--- src/rtl/lsu_pkg.sv ---
// Shared load-path definitions: funct3 encodings, access sizes and the
// sequencing states used by load_align_unit.
package lsu_pkg;

  localparam logic [2:0] F3_LB  = 3'b000;
  localparam logic [2:0] F3_LH  = 3'b001;
  localparam logic [2:0] F3_LW  = 3'b010;
  localparam logic [2:0] F3_LD  = 3'b011;
  localparam logic [2:0] F3_LBU = 3'b100;
  localparam logic [2:0] F3_LHU = 3'b101;
  localparam logic [2:0] F3_LWU = 3'b110;

  typedef enum logic [2:0] {
    ST_IDLE  = 3'd0,
    ST_REQ1  = 3'd1,
    ST_WAIT1 = 3'd2,
    ST_REQ2  = 3'd3,
    ST_WAIT2 = 3'd4,
    ST_RESP  = 3'd5
  } state_e;

  function automatic logic [3:0] size_of(input logic [2:0] funct3);
    case (funct3)
      F3_LB, F3_LBU: size_of = 4'd1;
      F3_LH, F3_LHU: size_of = 4'd2;
      F3_LW, F3_LWU: size_of = 4'd4;
      F3_LD:         size_of = 4'd8;
      default:       size_of = 4'd0;
    endcase
  endfunction

  // LD and LWU only exist on a 64-bit datapath.
  function automatic logic is_legal(input logic [2:0] funct3, input logic rv64);
    case (funct3)
      F3_LB, F3_LH, F3_LW, F3_LBU, F3_LHU: is_legal = 1'b1;
      F3_LD, F3_LWU:                       is_legal = rv64;
      default:                             is_legal = 1'b0;
    endcase
  endfunction

endpackage

--- src/rtl/load_extend.sv ---
// Byte-lane extraction and sign/zero extension of a (possibly two-beat) load.
module load_extend
  import lsu_pkg::*;
#(
  parameter int XLEN  = 32,
  parameter int OFF_W = $clog2(XLEN / 8)
) (
  input  logic [2*XLEN-1:0] beats,
  input  logic [OFF_W-1:0]  off,
  input  logic [2:0]        funct3,
  output logic [XLEN-1:0]   rsp_data
);

  logic [XLEN-1:0] raw_s;

  // Shift the addressed byte down to lane 0, then extend the kept bytes.
  always_comb begin
    raw_s = XLEN'(beats >> {off, 3'b000});
    case (funct3)
      F3_LB:   rsp_data = XLEN'($signed(raw_s[7:0]));
      F3_LBU:  rsp_data = XLEN'(raw_s[7:0]);
      F3_LH:   rsp_data = XLEN'($signed(raw_s[15:0]));
      F3_LHU:  rsp_data = XLEN'(raw_s[15:0]);
      F3_LW:   rsp_data = XLEN'($signed(raw_s[31:0]));
      F3_LWU:  rsp_data = XLEN'(raw_s[31:0]);
      F3_LD:   rsp_data = raw_s;
      default: rsp_data = '0;
    endcase
  end

endmodule

--- src/rtl/load_align_unit.sv ---
// Load-data unit: aligns memory reads, splits word-crossing loads into two
// beats (or rejects them), extends the result and hands it to writeback.
module load_align_unit
  import lsu_pkg::*;
#(
  parameter int XLEN           = 32,
  parameter int ADDR_W         = 32,
  parameter bit SPLIT_MISALIGN = 1'b1
) (
  input  logic              clk,
  input  logic              reset,
  input  logic              req_valid,
  output logic              req_ready,
  input  logic [ADDR_W-1:0] req_addr,
  input  logic [2:0]        req_funct3,
  input  logic [4:0]        req_rd,
  output logic              mem_req_valid,
  input  logic              mem_req_ready,
  output logic [ADDR_W-1:0] mem_addr,
  input  logic              mem_rvalid,
  input  logic [XLEN-1:0]   mem_rdata,
  output logic              rsp_valid,
  input  logic              rsp_ready,
  output logic [XLEN-1:0]   rsp_data,
  output logic [4:0]        rsp_rd,
  output logic              rsp_err
);

  localparam int BYTES = XLEN / 8;
  localparam int OFF_W = $clog2(BYTES);
  localparam logic RV64 = (XLEN == 64);
  localparam logic [ADDR_W-1:0] BEAT_STRIDE = ADDR_W'(BYTES);

  state_e            state_q, state_d;
  logic [ADDR_W-1:0] addr_q, addr_d;
  logic [2:0]        funct3_q, funct3_d;
  logic [4:0]        rd_q, rd_d;
  logic              cross_q, cross_d;
  logic [XLEN-1:0]   beat0_q, beat0_d;
  logic              req_ready_q, req_ready_d;
  logic              mem_req_valid_q, mem_req_valid_d;
  logic [ADDR_W-1:0] mem_addr_q, mem_addr_d;
  logic              rsp_valid_q, rsp_valid_d;
  logic [XLEN-1:0]   rsp_data_q, rsp_data_d;
  logic              rsp_err_q, rsp_err_d;

  logic [OFF_W-1:0]  req_off_s;
  logic [4:0]        req_end_s;
  logic              req_cross_s;
  logic              req_legal_s;
  logic [ADDR_W-1:0] base_addr_s;
  logic [2*XLEN-1:0] ext_beats_s;
  logic [XLEN-1:0]   ext_data_s;

  // Classify the incoming request before it is latched.
  always_comb begin
    req_off_s   = req_addr[OFF_W-1:0];
    req_end_s   = 5'(req_off_s) + 5'(size_of(req_funct3));
    req_cross_s = (req_end_s > 5'(BYTES));
    req_legal_s = is_legal(req_funct3, RV64);
  end

  // In WAIT2 the first beat is already held; otherwise the live beat is beat0.
  always_comb begin
    if (state_q == ST_WAIT2) begin
      ext_beats_s = {mem_rdata, beat0_q};
    end else begin
      ext_beats_s = {{XLEN{1'b0}}, mem_rdata};
    end
  end

  load_extend #(
    .XLEN  (XLEN),
    .OFF_W (OFF_W)
  ) u_extend (
    .beats    (ext_beats_s),
    .off      (addr_q[OFF_W-1:0]),
    .funct3   (funct3_q),
    .rsp_data (ext_data_s)
  );

  // Next-state logic; outputs are derived from the next state so they leave a flop.
  always_comb begin
    state_d    = state_q;
    addr_d     = addr_q;
    funct3_d   = funct3_q;
    rd_d       = rd_q;
    cross_d    = cross_q;
    beat0_d    = beat0_q;
    rsp_data_d = rsp_data_q;
    rsp_err_d  = rsp_err_q;
    case (state_q)
      ST_IDLE: begin
        if (req_valid) begin
          addr_d     = req_addr;
          funct3_d   = req_funct3;
          rd_d       = req_rd;
          cross_d    = req_cross_s;
          beat0_d    = '0;
          rsp_data_d = '0;
          if (!req_legal_s || (req_cross_s && !SPLIT_MISALIGN)) begin
            rsp_err_d = 1'b1;
            state_d   = ST_RESP;
          end else begin
            rsp_err_d = 1'b0;
            state_d   = ST_REQ1;
          end
        end else begin
          state_d = ST_IDLE;
        end
      end
      ST_REQ1: begin
        if (mem_req_ready) state_d = ST_WAIT1;
        else               state_d = ST_REQ1;
      end
      ST_WAIT1: begin
        if (mem_rvalid) begin
          beat0_d = mem_rdata;
          if (cross_q) begin
            state_d = ST_REQ2;
          end else begin
            state_d    = ST_RESP;
            rsp_data_d = ext_data_s;
          end
        end else begin
          state_d = ST_WAIT1;
        end
      end
      ST_REQ2: begin
        if (mem_req_ready) state_d = ST_WAIT2;
        else               state_d = ST_REQ2;
      end
      ST_WAIT2: begin
        if (mem_rvalid) begin
          state_d    = ST_RESP;
          rsp_data_d = ext_data_s;
        end else begin
          state_d = ST_WAIT2;
        end
      end
      ST_RESP: begin
        if (rsp_ready) begin
          state_d   = ST_IDLE;
          rsp_err_d = 1'b0;
        end else begin
          state_d = ST_RESP;
        end
      end
      default: state_d = ST_IDLE;
    endcase

    base_addr_s     = {addr_d[ADDR_W-1:OFF_W], {OFF_W{1'b0}}};
    req_ready_d     = (state_d == ST_IDLE);
    mem_req_valid_d = (state_d == ST_REQ1) || (state_d == ST_REQ2);
    rsp_valid_d     = (state_d == ST_RESP);
    case (state_d)
      ST_REQ1: mem_addr_d = base_addr_s;
      ST_REQ2: mem_addr_d = base_addr_s + BEAT_STRIDE;
      default: mem_addr_d = '0;
    endcase
  end

  // State, latched request and registered outputs.
  always_ff @(posedge clk or negedge reset) begin
    if (!reset) begin
      state_q         <= ST_IDLE;
      addr_q          <= '0;
      funct3_q        <= 3'b000;
      rd_q            <= 5'd0;
      cross_q         <= 1'b0;
      beat0_q         <= '0;
      req_ready_q     <= 1'b1;
      mem_req_valid_q <= 1'b0;
      mem_addr_q      <= '0;
      rsp_valid_q     <= 1'b0;
      rsp_data_q      <= '0;
      rsp_err_q       <= 1'b0;
    end else begin
      state_q         <= state_d;
      addr_q          <= addr_d;
      funct3_q        <= funct3_d;
      rd_q            <= rd_d;
      cross_q         <= cross_d;
      beat0_q         <= beat0_d;
      req_ready_q     <= req_ready_d;
      mem_req_valid_q <= mem_req_valid_d;
      mem_addr_q      <= mem_addr_d;
      rsp_valid_q     <= rsp_valid_d;
      rsp_data_q      <= rsp_data_d;
      rsp_err_q       <= rsp_err_d;
    end
  end

  assign req_ready     = req_ready_q;
  assign mem_req_valid = mem_req_valid_q;
  assign mem_addr      = mem_addr_q;
  assign rsp_valid     = rsp_valid_q;
  assign rsp_data      = rsp_data_q;
  assign rsp_rd        = rd_q;
  assign rsp_err       = rsp_err_q;

endmodule
--- config.mk ---
export PLATFORM = ihp-sg13g2
export DESIGN_NAME = load_align_unit
export DESIGN_NICKNAME = d
export VERILOG_FILES = /design/src/rtl/lsu_pkg.sv /design/src/rtl/load_extend.sv /design/src/rtl/load_align_unit.sv
export SDC_FILE = /design/constraint.sdc
export NUM_CORES = 1
export LEC_CHECK = 0
export BUFFER_PORTS_ARGS = -buffer_cell sg13g2_buf_2
export CAP_MARGIN = 20
export CORE_MARGIN = 24
export CORE_UTILIZATION = 52
export DETAILED_ROUTE_END_ITERATION = 10
export PLACE_DENSITY = 0.86
export REMOVE_ABC_BUFFERS = 1
export SLEW_MARGIN = 40
export SYNTH_ARGS = -nofsm -noshare
export SYNTH_HDL_FRONTEND = slang
export SYNTH_SLANG_ARGS = --single-unit
--- constraint.sdc ---
create_clock -name clk -period 1.3 [get_ports clk]
set_input_delay 0 -clock clk [delete_from_list [all_inputs] [get_ports clk]]
set_output_delay 0 -clock clk [all_outputs]
set_load 0.1 [all_outputs]
-- Yosys cells after proc, flatten, opt, wreduce, memory -nomap -nowiden
Cells that the tools add are included.
- add/subtract/negate cells: 2
- $lt $le $gt $ge: 1
- eq/ne operators: 25
- shift operators: 1
- mux-type cells: 27
- reductions and logical operators: 17
- operator list (cell ; count):
    two-way mux 32 bit ; 7
    case mux 32 bit (5 select lines) ; 1
    case mux 32 bit (2 select lines) ; 2
    case mux 32 bit (3 select lines) ; 1
    two-way mux 64 bit ; 1
    right shift 64 x 5 -> 32 bit ; 1
    adder 32 x 3 -> 32 bit (second input constant) ; 1
    equality test 3 bit (second input constant) ; 9
    equality test 3 x 2 -> 1 bit (second input constant) ; 7
    two-way mux 3 bit ; 6
    case mux 3 bit (6 select lines) ; 1
    case mux 4 bit (4 select lines) ; 1
    equality test 3 x 1 -> 1 bit (second input constant) ; 4
    logical NOT 3 bit ; 4
    != test 2 bit (second input constant) ; 5
    AND reduction 3 bit ; 2
    OR reduction 2 bit ; 3
    adder 2 x 4 -> 5 bit ; 1
    greater-than comparator 5 x 3 -> 1 bit (second input constant) ; 1
    two-way mux 1 bit ; 5
    AND reduction 5 bit ; 1
    OR reduction 5 bit ; 1
    nonzero test 2 bit ; 2
    nonzero test 3 bit ; 1
    5 further kinds ; 5
- register bits after elaboration: 144
- input bits: 78
- output and inout bits: 73
- logic and storage cells: 86

-- Logic depth before layout (Yosys ltp)
Gate-level depths: netlist of the first run.
- depth in word-level cells: 8
- depth in mapped cells: 11
- depth with buffers taken out: 7

-- By module
From an unflattened synthesis of the first run, not the netlist that was laid out.
- cell total of the unflattened synthesis: 933
- area total of the unflattened synthesis: 15129.1 um^2
- by module, submodules not included (module ; times used ; cells an instance ; area each (um^2) ; seq. area each (um^2)):
    load_align_unit ; 1 ; 778 ; 13188.3 ; 6956.4
    load_extend ; 1 ; 155 ; 1940.8 ; 0.0

-- Worst setup path after synthesis of the first run
No wires, ideal clock.
- kind: register to register
- start: register state_q[2]
- end: register mem_addr_q[29], in the netlist mem_addr[29]
- setup time: 117 ps
- arrival: 1245 ps
- data required time: 1183 ps
- setup slack: -62 ps
- stages on the path, launching flop included: 10
- buffers on the path: 4
- period minus slack after synthesis: 1362 ps
- cell sequence: dfrbpq_1 > or2_1 > buf_4 > nor2_1 > buf_4 > buf_4 > buf_2 > mux2_1 > nor4_1 > a21o_1
- word-level cells in the longest chain between the ends: 4
- elaborated cells between the ends (all ways): 12
- those cells by class: 1 x add/sub; 7 x eq/ne; 3 x mux; 1 x reduce/logical
- ends and longest elaborated chain (what ; line ; text):
    start: declaration ; load_align_unit.sv:34 ; state_e state_q, state_d;
    start signal: assignment ; load_align_unit.sv:179 ; state_q <= state_d;
    logical NOT 3 bit * ; load_align_unit.sv:92 ; case (state_q)
    two-way mux 32 bit * ; load_align_unit.sv:92 ;
    via addr_d[29] ; load_align_unit.sv:35 ; logic [ADDR_W-1:0] addr_q, addr_d;
    adder 32 x 3 -> 32 bit ; load_align_unit.sv:158 ; ST_REQ2: mem_addr_d = base_addr_s + BEAT_STRIDE;
    case mux 32 bit (2 select lines) * ; load_align_unit.sv:156 ; case (state_d)
    via mem_addr_d[29] ; load_align_unit.sv:42 ; logic [ADDR_W-1:0] mem_addr_q, mem_addr_d;
    end signal: assignment ; load_align_unit.sv:187 ; mem_addr_q <= mem_addr_d;
    end: declaration ; load_align_unit.sv:42 ;
Mark *: on every way through the listed nets, which the timed path passes. The rest lies on a longest branch.
A chain may end at the register's enable or synchronous reset.

-- Worst setup path after layout of the first run
- start: register state_q[1]
- end: register mem_addr_q[24], in the netlist mem_addr[24]
- word-level cells in the longest chain between the ends: 4
- elaborated cells between the ends (all ways): 12
- those cells by class: 1 x add/sub; 7 x eq/ne; 3 x mux; 1 x reduce/logical
- ends and longest elaborated chain (what ; line):
    logical NOT 3 bit, or another cell as far along ; load_align_unit.sv:92
    two-way mux 32 bit or case mux 3 bit (6 select lines) (tied branches) ; load_align_unit.sv:92
    adder 32 x 3 -> 32 bit, or another cell as far along ; load_align_unit.sv:158
    case mux 32 bit (2 select lines) * ; load_align_unit.sv:156
    via mem_addr_d[24] ; load_align_unit.sv:42
Marked as above.

==> results.py, run 1 <==
metrics = {
    "outcome": {
        "outcome": "finished with violations",
        "violations": "max-fanout violations, negative setup slack",
    },
    "setup_path": {
        "reg2reg_from": "state_q[1]",
        "cp-start-kind": "flip-flop",
        "crit_fanout": 5,
        "worstPathArrival_ns": 1.96,
        "worstSetupPathType": "reg2reg",
        "r2r_slack_ns": -0.43,
        "required_ns": 1.52,
        "worstSetupEndpointType": "flip-flop",
        "cp-startpoint": "state_q[1]",
    },
    "synthesis": {
        "synthTopCellsByArea": "dfrbpq_1 (47%), mux2_1 (6.9%), o21ai_1 (5.9%)",
        "synth_area_um2": 14770,
        "synth_top_area_share_pct": 47.10,
        "yosys.area.top_type": "dfrbpq_1",
        "yosysMostFrequentCell": "dfrbpq_1",
        "yosysSeqAreaShare_pct": 47.10,
        "ys_seq_elements": 142,
        "syn_area_per_cell_um2": 16.96,
        "ys_types": 34,
        "syn_inst": 871,
        "synth_commonest_cells": "dfrbpq_1 (142), nand2_1 (112), o21ai_1 (96)",
        "ys.flop_type": "dfrbpq_1",
        "yosys_warnings": 1,
    },
    "run": {
        "maxCapViolCount": 0,
    },
    "layout": {
        "diodes": 0,
        "final_util_pct": 81.95,
        "multiInputGateArea_um2": 7236,
        "nFillCells": 745,
        "regArea_um2": 6962,
        "nets": 1478,
        "drive_gt1_share_pct": 29.75,
        "synthToLayoutAreaGrowth_pct": 51.93,
        "fin_cells": 1412,
        "final_area_um2": 22440,
    },
    "drt": {
        "final_antenna_net_count": 0,
        "wl_metal3_um": 21600,
        "dr.pass1.iters": 8,
        "drt-initial-drc-count": 1644,
        "wl_metal2_um": 26470,
        "wl_um": 63260,
        "via_count": 11290,
        "drc": 0,
        "wl_metal4_um": 14940,
        "routedWlPerCell_um": 44.80,
        "via_per_inst": 7.999,
    },
    "floorplanning": {
        "core_area_um2": 27380,
        "num_tap_cells": 0,
        "pin_count": 151,
        "start_util_pct": 53.94,
        "die-area_um2": 46890,
        "dieHeight_um": 216.5,
        "num_rows": 43,
        "fp.dieW_um": 216.5,
    },
    "clock_network": {
        "root_buffer": "buf_8",
        "cts.clk_slew.worst_paths_ns": 0.03,
        "htreeDepth": 5,
        "clkLatencyLatePin_ns": 0.38,
        "cts_tree": "built",
        "cts_buffer_depth": 3,
        "cts_inserted_buffers": 49,
        "clock-sinks": 142,
    },
    "min_path": {
        "hp-class": "in2reg",
        "hold_start": "mem_rvalid",
    },
    "global_route": {
        "grt_pass1_wl_um": 78490,
        "grt_overflow_total": 0,
        "antenna_found_initial": 0,
        "grt_max_degree": 17,
        "grt_pass1_vias": 9766,
        "grt_usage_pct": 14.77,
    },
    "place": {
        "postPlaceCellArea_um2": 17710,
        "hpwl_um": 29490,
        "gp_congestion": 0.5464,
        "dpl.cell_count": 1193,
        "dp_slack_ns": -0.2331,
        "portBuffers": 148,
    },
    "sta": {
        "relSlewSlack_pct": 88.41,
        "maxSlewViolCount": 0,
        "rsz0062_at_grt": "true",
        "period_share_pct": 133.3,
        "setup_viol": 72,
        "hold_viol": 0,
        "fmax_mhz": 577.2,
        "worst_slack_ns": -0.4326,
        "finClkSkew_ns": 0.01067,
        "drv_fanout": 1,
        "worstMarginPinSlew_ns": 0.2906,
        "fin_crit_ns": 1.733,
    },
    "power_and_ir_drop": {
        "p_seq_share_pct": 31.6,
        "clockPowerShare_pct": 18.5,
        "combPwrFrac_pct": 49.9,
        "power.density_nw_per_um2": 1335,
        "power.share.switching_pct": 39.85,
        "p_switching_uw": 11940,
        "p_int_uw": 18020,
        "cellLeakagePower_uw": 0.5916,
        "vdd_drop_max_uv": 15410,
    },
}
==> worst paths after layout <==
check	depth (start not counted)	end
worst max-delay path	10	mem_addr[24]
worst min-delay path	5	beat0_q[6]
worst max register to register	10	mem_addr[24]
worst min register to register	2	beat0_q[3]
max in group asynchronous	4	beat0_q[14]
min in group asynchronous	2	beat0_q[25]
==> repair_timing <==
| item | in CTS | in global routing |
|---|---|---|
| setup endpoints to repair | 100 | 103 |
| hold buffers | 73 | 0 |
| setup buffers | 55 | 37 |
| hold endpoints to repair | 101 | 0 |
| resized for setup | 83 | 109 |
| pin swaps | 71 | 62 |
==> placed cells by master, fill, tap and decap left out, drive strengths merged, types with 35 or more instances in the layout <==
| cell type | instances |
|---|---|
| a21oi | 62 |
| mux2 | 56 |
| buf | 531 |
| inv | 47 |
| o21ai | 96 |
| dfrbpq | 142 |
| dlygate4sd3 | 73 |
| nand3 | 50 |
| nand2 | 112 |
| a22oi | 35 |
==> cell families (layout without fill, tap and decap cells) <==
| family | after synthesis | in the layout | synth area share (%) |
|---|---|---|---|
| buf+inv | 111 | 651 | 6.081 |
| mux | 78 | 78 | 12.55 |
| simple gates | 316 | 316 | 19.20 |
| flops | 142 | 142 | 47.10 |
| other cells | 1 | 2 | 0.04914 |
| compound gates | 223 | 223 | 15.02 |
==> power groups by stage <==
stage,Combinational (uW),Clock (uW),Sequential (uW)
floorplan,4340,0,12100
global placement,10700,0,9200
detailed placement,11000,0,9240
CTS,12200,5310,9250
global route,15300,5700,9540
finish,14900,5550,9470
==> flip-flops by register name, indices dropped and copies added, names as in the netlist <==
signal and count:
beat0_q 32, rsp_data 32, rsp_err 1, state_q 3, rsp_valid 1, mem_addr 30
funct3_q 3, addr_q 32, rsp_rd 5, req_ready 1, cross_q 1, mem_req_valid 1
==> per-layer routing <==
metal | GRT usage (%) | vias to the layer above | share of wire (%)
Metal2 | 38.62 | 5289 | 42
Metal4 | 4.966 | 82 | 24
Metal1 | - | 4329 | -
Metal3 | 18.34 | 1594 | 34
Metal5 | 0.02927 | - | 0.41
==> layout make-up <==
type / instances / share of cell area (%)
Tie cell: 2 / 0.06468
Inverter: 33 / 0.8166
Timing Repair Buffer: 555 / 28.81
Clock inverter: 14 / 0.3396
Sequential cell: 142 / 31.02
Multi-Input combinational cell: 617 / 32.24
Clock buffer: 49 / 6.702
==> stage by stage <==
stage	setup TNS (ns)	total power [uW]	hold slack, ns
after global routing	-20.94	30560	0.05728
after detailed placement	-11.43	20190	0.1877
after floorplan	-209.00	16460	0.09557
after CTS	-1.996	26710	0.02239
final	-17.27	29960	0.06557
after global placement	-5.557	19900	0.1858
==> critical path: stages, from the launching register on <==
cell and delay (ns):
dfrbpq_2 0.21, buf_1 0.08, nor2b_2 0.07, buf_2 0.11, a21oi_1 0.16, a22oi_1 0.15
buf_2 0.16, nor3_2 0.17, buf_1 0.14, nand4_1 0.19, o21ai_1 0.13
No activity file was read; power rests on OpenSTA's default activity.
==> run 2, diff against run 1 <==
--- a/config.mk
+++ b/config.mk
@@ -8,9 +8,10 @@
 export BUFFER_PORTS_ARGS = -buffer_cell sg13g2_buf_2
 export CAP_MARGIN = 20
 export CORE_MARGIN = 24
-export CORE_UTILIZATION = 52
+export CORE_UTILIZATION = 53
+export CTS_BUF_LIST = sg13g2_buf_8
 export DETAILED_ROUTE_END_ITERATION = 10
-export PLACE_DENSITY = 0.86
+export PLACE_DENSITY = 0.87
 export REMOVE_ABC_BUFFERS = 1
 export SLEW_MARGIN = 40
 export SYNTH_ARGS = -nofsm -noshare
==> run 2 against run 1 <==
Against the previous run: the flow still finishes with violations (max-fanout violations, negative setup slack); critical endpoint is now rsp_data[23]; largest cell class unchanged; first-iteration DRC count fell by 22%; global-route usage fell by 0.76 points; final area fell by 4.1%; highest routed layer unchanged.
==> results.py, run 2 (synthesis results as in run 1) <==
metrics = {
    "outcome": {
        "outcome": "finished with violations",
        "violations": "max-fanout violations, negative setup slack",
    },
    "global_route": {
        "grt_pass1_vias": 9395,
        "grt_pass1_wl_um": 72540,
        "grt_max_degree": 17,
        "grt_overflow_total": 0,
        "grt_usage_pct": 14.01,
        "antenna_found_initial": 0,
    },
    "floorplanning": {
        "start_util_pct": 54.56,
        "dieHeight_um": 214.9,
        "die-area_um2": 46200,
        "num_rows": 43,
        "core_area_um2": 27070,
        "fp.dieW_um": 214.9,
        "pin_count": 151,
        "num_tap_cells": 0,
    },
    "clock_network": {
        "clock-sinks": 142,
        "cts.clk_slew.worst_paths_ns": 0.03,
        "cts_buffer_depth": 3,
        "root_buffer": "buf_8",
        "cts_inserted_buffers": 49,
        "clkLatencyLatePin_ns": 0.32,
        "htreeDepth": 5,
        "cts_tree": "built",
    },
    "drt": {
        "drc": 0,
        "drt-initial-drc-count": 1275,
        "routedWlPerCell_um": 43.27,
        "wl_um": 58550,
        "via_count": 10790,
        "dr.pass1.iters": 7,
        "final_antenna_net_count": 0,
        "via_per_inst": 7.976,
    },
    "layout": {
        "fin_cells": 1353,
        "synthToLayoutAreaGrowth_pct": 45.71,
        "drive_gt1_share_pct": 30.82,
        "nets": 1419,
        "layout_common_cells": "buf_2 (209), buf_1 (142), dfrbpq_1 (139)",
        "final_util_pct": 79.50,
        "diodes": 0,
        "mostFrequentLayoutCell": "buf_2",
    },
    "run": {
        "maxCapViolCount": 0,
    },
    "setup_path": {
        "r2r_slack_ns": -0.32,
        "reg2reg_to": "rsp_data[23]",
        "worstSetupEndpointType": "flip-flop",
        "reg2reg_depth": 11,
        "required_ns": 1.49,
        "reg2reg_from": "state_q[1]",
        "cp-start-kind": "flip-flop",
        "worstSetupPathType": "reg2reg",
        "crit_fanout": 4,
        "worstPathArrival_ns": 1.81,
    },
    "sta": {
        "fin_crit_ns": 1.618,
        "finClkSkew_ns": 0.01527,
        "worst_slack_ns": -0.3175,
        "relSlewSlack_pct": 88.67,
        "fmax_mhz": 618.2,
        "worstMarginPinSlew_ns": 0.2841,
        "tns_ns": -13.33,
        "holdWs_ns": 0.02771,
        "hold_viol": 0,
        "drv_fanout": 1,
        "setup_viol": 71,
        "period_share_pct": 124.4,
        "maxSlewViolCount": 0,
        "rsz0062_at_grt": "true",
    },
    "place": {
        "dpl.cell_count": 1183,
        "gp_congestion": 0.5323,
        "hpwl_um": 29310,
        "dp_slack_ns": -0.1553,
        "portBuffers": 148,
    },
    "min_path": {
        "hp-class": "in2reg",
        "hold_start": "req_addr[30]",
        "whs_path_depth": 4,
        "hold_path_end": "mem_addr[30]",
    },
    "power_and_ir_drop": {
        "power.density_nw_per_um2": 1308,
        "vdd_drop_max_uv": 23810,
        "cellLeakagePower_uw": 0.6035,
    },
}
[run 2: cell count changes in the layout (fill, tap and decap cells not counted), sizes merged]
cell	previous run	this run
dlygate4sd3	73	64
buf	531	481
[run 2: timing repair]
action,4_1_cts,5_1_grt
hold buffers,64,0
setup buffers,22,25
gates resized for setup,89,107
endpoints found under the setup margin,100,104
cloned,0,0
hold endpoints to repair,69,0
pin swaps,57,68
[run 2: worst max-delay path by stage]
stage / start / to / slack (ns) / depth (start not counted)
global placement: state_q[1] / rsp_data[13] / -0.14 / 9
detailed placement: state_q[1] / mem_addr[30] / -0.16 / 10
finish: state_q[1] / rsp_data[23] / -0.32 / 11
CTS: state_q[2] / rsp_data[23] / -0.10 / 10
floorplan: state_q[0] / beat0_q[0] / -2.41 / 5
global route: state_q[1] / rsp_data[23] / -0.36 / 11
[run 2: layer usage]
layer	up-vias	routed length [um]	part of all wire (%)	GRT usage [%]
Metal4	83	11640	20	3.380
Metal3	1397	20920	36	18.17
Metal5	-	328	0.56	0.05339
Metal1	4216	-	-	-
Metal2	5095	25660	44	36.95
[run 2: critical path, stage by stage (launching register included)]
cell and delay, ns:
dfrbpq_2 0.20, buf_8 0.09, nand2b_2 0.16, buf_8 0.11, o21ai_1 0.05, buf_2 0.13, nand4_1 0.15, buf_4 0.14
nor3_2 0.14, buf_2 0.16, a22oi_1 0.07, nand3_1 0.07
[run 2: metrics by stage]
stage / instance area [um2] / total power [uW]
final: 21520 / 28160
after global routing: 21520 / 28780
after CTS: 20680 / 25540
after detailed placement: 17650 / 20150
after global placement: 17650 / 19820
after floorplan: 14060 / 16460
[run 2: power breakdown]
part           total, uW  switching, uW  internal, uW
logic              14200           8770          5430
registers           9430            883          8550
clock network       4530           1740          2790
[run 2: final cells by class]
class / count / area [um2]
repair buffers: 496 / 5899
clock buffers: 49 / 1156
clock inverters: 14 / 76.20
multi-input cells: 617 / 7232
flip-flops and latches: 142 / 6962
inverters: 33 / 183.3
fillers: 818 / 5550
tie cells: 2 / 14.52
==> run 3, diff against run 2 <==
--- a/config.mk
+++ b/config.mk
@@ -10,6 +10,7 @@
 export CORE_MARGIN = 24
 export CORE_UTILIZATION = 53
 export CTS_BUF_LIST = sg13g2_buf_8
+export CTS_CLUSTER_DIAMETER = 60
 export DETAILED_ROUTE_END_ITERATION = 10
 export PLACE_DENSITY = 0.87
 export REMOVE_ABC_BUFFERS = 1
==> constraint.sdc (replaced) <==
create_clock -name clk -period 1.3 [get_ports clk]
set_input_delay 0.195 -clock clk [delete_from_list [all_inputs] [get_ports clk]]
set_output_delay 0.195 -clock clk [all_outputs]
set_load 0.1 [all_outputs]
==> run 3 against run 2 <==
Against the previous run: the flow still finishes with violations (max-fanout violations, negative setup slack); via count shrank 10%; worst setup slack gained 0.034 ns; sequential share of layout area grew 1.9 points; critical endpoint is now mem_addr[25]; largest cell class unchanged.
==> results.py, run 3 (synthesis results as in run 1) <==
metrics = {
    "layout": {
        "final_util_pct": 75.06,
        "drive_gt1_share_pct": 30.75,
        "regArea_um2": 6964,
        "mostFrequentLayoutCell": "buf_2",
        "nets": 1383,
        "multiInputGateArea_um2": 7140,
        "synthToLayoutAreaGrowth_pct": 37.58,
        "nFillCells": 913,
        "diodes": 0,
        "layout_common_cells": "buf_2 (219), buf_1 (170), dfrbpq_1 (138)",
    },
    "sta": {
        "drv_fanout": 1,
        "setup_viol": 67,
        "rsz0062_at_grt": "true",
        "holdWs_ns": 0.07710,
        "relSlewSlack_pct": 88.60,
        "fmax_mhz": 631.6,
        "maxSlewViolCount": 0,
        "period_share_pct": 121.8,
        "hold_viol": 0,
        "worst_slack_ns": -0.2833,
        "worstMarginPinSlew_ns": 0.2858,
        "tns_ns": -7.757,
        "fin_crit_ns": 1.583,
        "finClkSkew_ns": 0.01802,
    },
    "setup_path": {
        "worstSetupPathType": "reg2reg",
        "cp-start-kind": "flip-flop",
        "crit_fanout": 7,
        "reg2reg_to": "mem_addr[25]",
        "reg2reg_from": "state_q[0]",
        "r2r_slack_ns": -0.28,
        "required_ns": 1.49,
        "worstPathArrival_ns": 1.78,
        "worstSetupEndpointType": "flip-flop",
        "reg2reg_depth": 9,
    },
    "global_route": {
        "grt_max_degree": 17,
        "grt_overflow_total": 0,
        "antenna_found_initial": 0,
        "grt_pass1_wl_um": 62010,
        "grt_pass1_vias": 8524,
        "grt_usage_pct": 11.80,
    },
    "place": {
        "portBuffers": 148,
        "hpwl_um": 30100,
        "gp_congestion": 0.5192,
        "dp_slack_ns": -0.2106,
    },
    "floorplanning": {
        "num_tap_cells": 0,
        "start_util_pct": 54.56,
        "num_rows": 43,
        "pin_count": 151,
        "dieHeight_um": 214.9,
        "die-area_um2": 46200,
        "core_area_um2": 27070,
        "fp.dieW_um": 214.9,
    },
    "drt": {
        "via_count": 9677,
        "drc": 0,
        "final_antenna_net_count": 0,
        "dr.pass1.iters": 5,
        "drt-initial-drc-count": 995,
        "wl_metal4_um": 7089,
        "wl_um": 47510,
        "routedWlPerCell_um": 36.08,
        "wl_metal2_um": 22770,
        "wl_metal3_um": 17530,
        "via_per_inst": 7.348,
    },
    "power_and_ir_drop": {
        "cellLeakagePower_uw": 0.6425,
        "p_total_uw": 26700,
        "power.density_nw_per_um2": 1314,
        "vdd_drop_max_uv": 11980,
    },
    "clock_network": {
        "htreeDepth": 5,
        "hold_buffers": 0,
        "clkLatencyLatePin_ns": 0.32,
        "root_buffer": "buf_8",
        "cts_buffer_depth": 3,
        "cts.clk_slew.worst_paths_ns": 0.03,
        "clock-sinks": 142,
        "cts_tree": "built",
        "cts_inserted_buffers": 49,
    },
    "outcome": {
        "violations": "max-fanout violations, negative setup slack",
        "outcome": "finished with violations",
    },
    "run": {
        "maxCapViolCount": 0,
    },
    "min_path": {
        "hold_start": "mem_rdata[31]",
        "hold_path_end": "beat0_q[31]",
        "whs_path_depth": 3,
        "hp-class": "in2reg",
    },
}
## run 3: routing by layer
layer | vias to the layer above | share of wire, % | track usage, %
Metal1 | 4140 | - | -
Metal2 | 4528 | 48 | 31.77
Metal3 | 977 | 37 | 16.13
Metal4 | 32 | 15 | 1.207
Metal5 | - | 0.25 | 0
## run 3: what timing repair did
action,in CTS,in global routing
setup buffers,29,33
setup endpoints to repair,97,93
pin swaps,34,60
resized for setup,53,99
gates cloned,0,0
## run 3: critical path, stage by stage (launching register included)
cell,delay (ns)
dfrbpq_2,0.21
or2_1,0.15
buf_4,0.11
nor4_2,0.17
buf_2,0.12
a21oi_2,0.06
buf_2,0.15
nor4_1,0.21
o21ai_1,0.13
a21o_1,0.16
## run 3: how the worst max path moves through the flow
| stage | startpoint | endpoint | slack (ns) | cells after the start |
|---|---|---|---|---|
| final | state_q[0] | mem_addr[25] | -0.28 | 9 |
| after global routing | state_q[1] | rsp_data[19] | -0.36 | 10 |
| after CTS | state_q[1] | mem_addr[17] | -0.1 | 9 |
| after detailed placement | mem_rvalid | mem_addr[12] | -0.21 | 10 |
| after global placement | mem_rvalid | mem_addr[12] | -0.20 | 10 |
| after floorplan | state_q[0] | beat0_q[0] | -2.41 | 5 |
## run 3: cell type report
cell class | count | area share, %
Clock buffer | 49 | 5.687
Clock inverter | 14 | 0.3750
Inverter | 33 | 0.9018
Multi-Input combinational cell | 617 | 35.13
Sequential cell | 142 | 34.27
Tie cell | 2 | 0.07143
Timing Repair Buffer | 460 | 23.56
## run 3: where the power goes
group / internal, uW / switching [uW] / total (uW)
clock network: 2790 / 1540 / 4330
logic: 4980 / 8030 / 13000
registers: 8550 / 794 / 9350
total: 16300 / 10400 / 26700
## run 3: through the flow
step	cell area [um2]	std cells
finish	20320	1317
global route	20320	1317
CTS	19510	1291
detailed placement	17880	1201
global placement	17880	1201
floorplan	14060	794
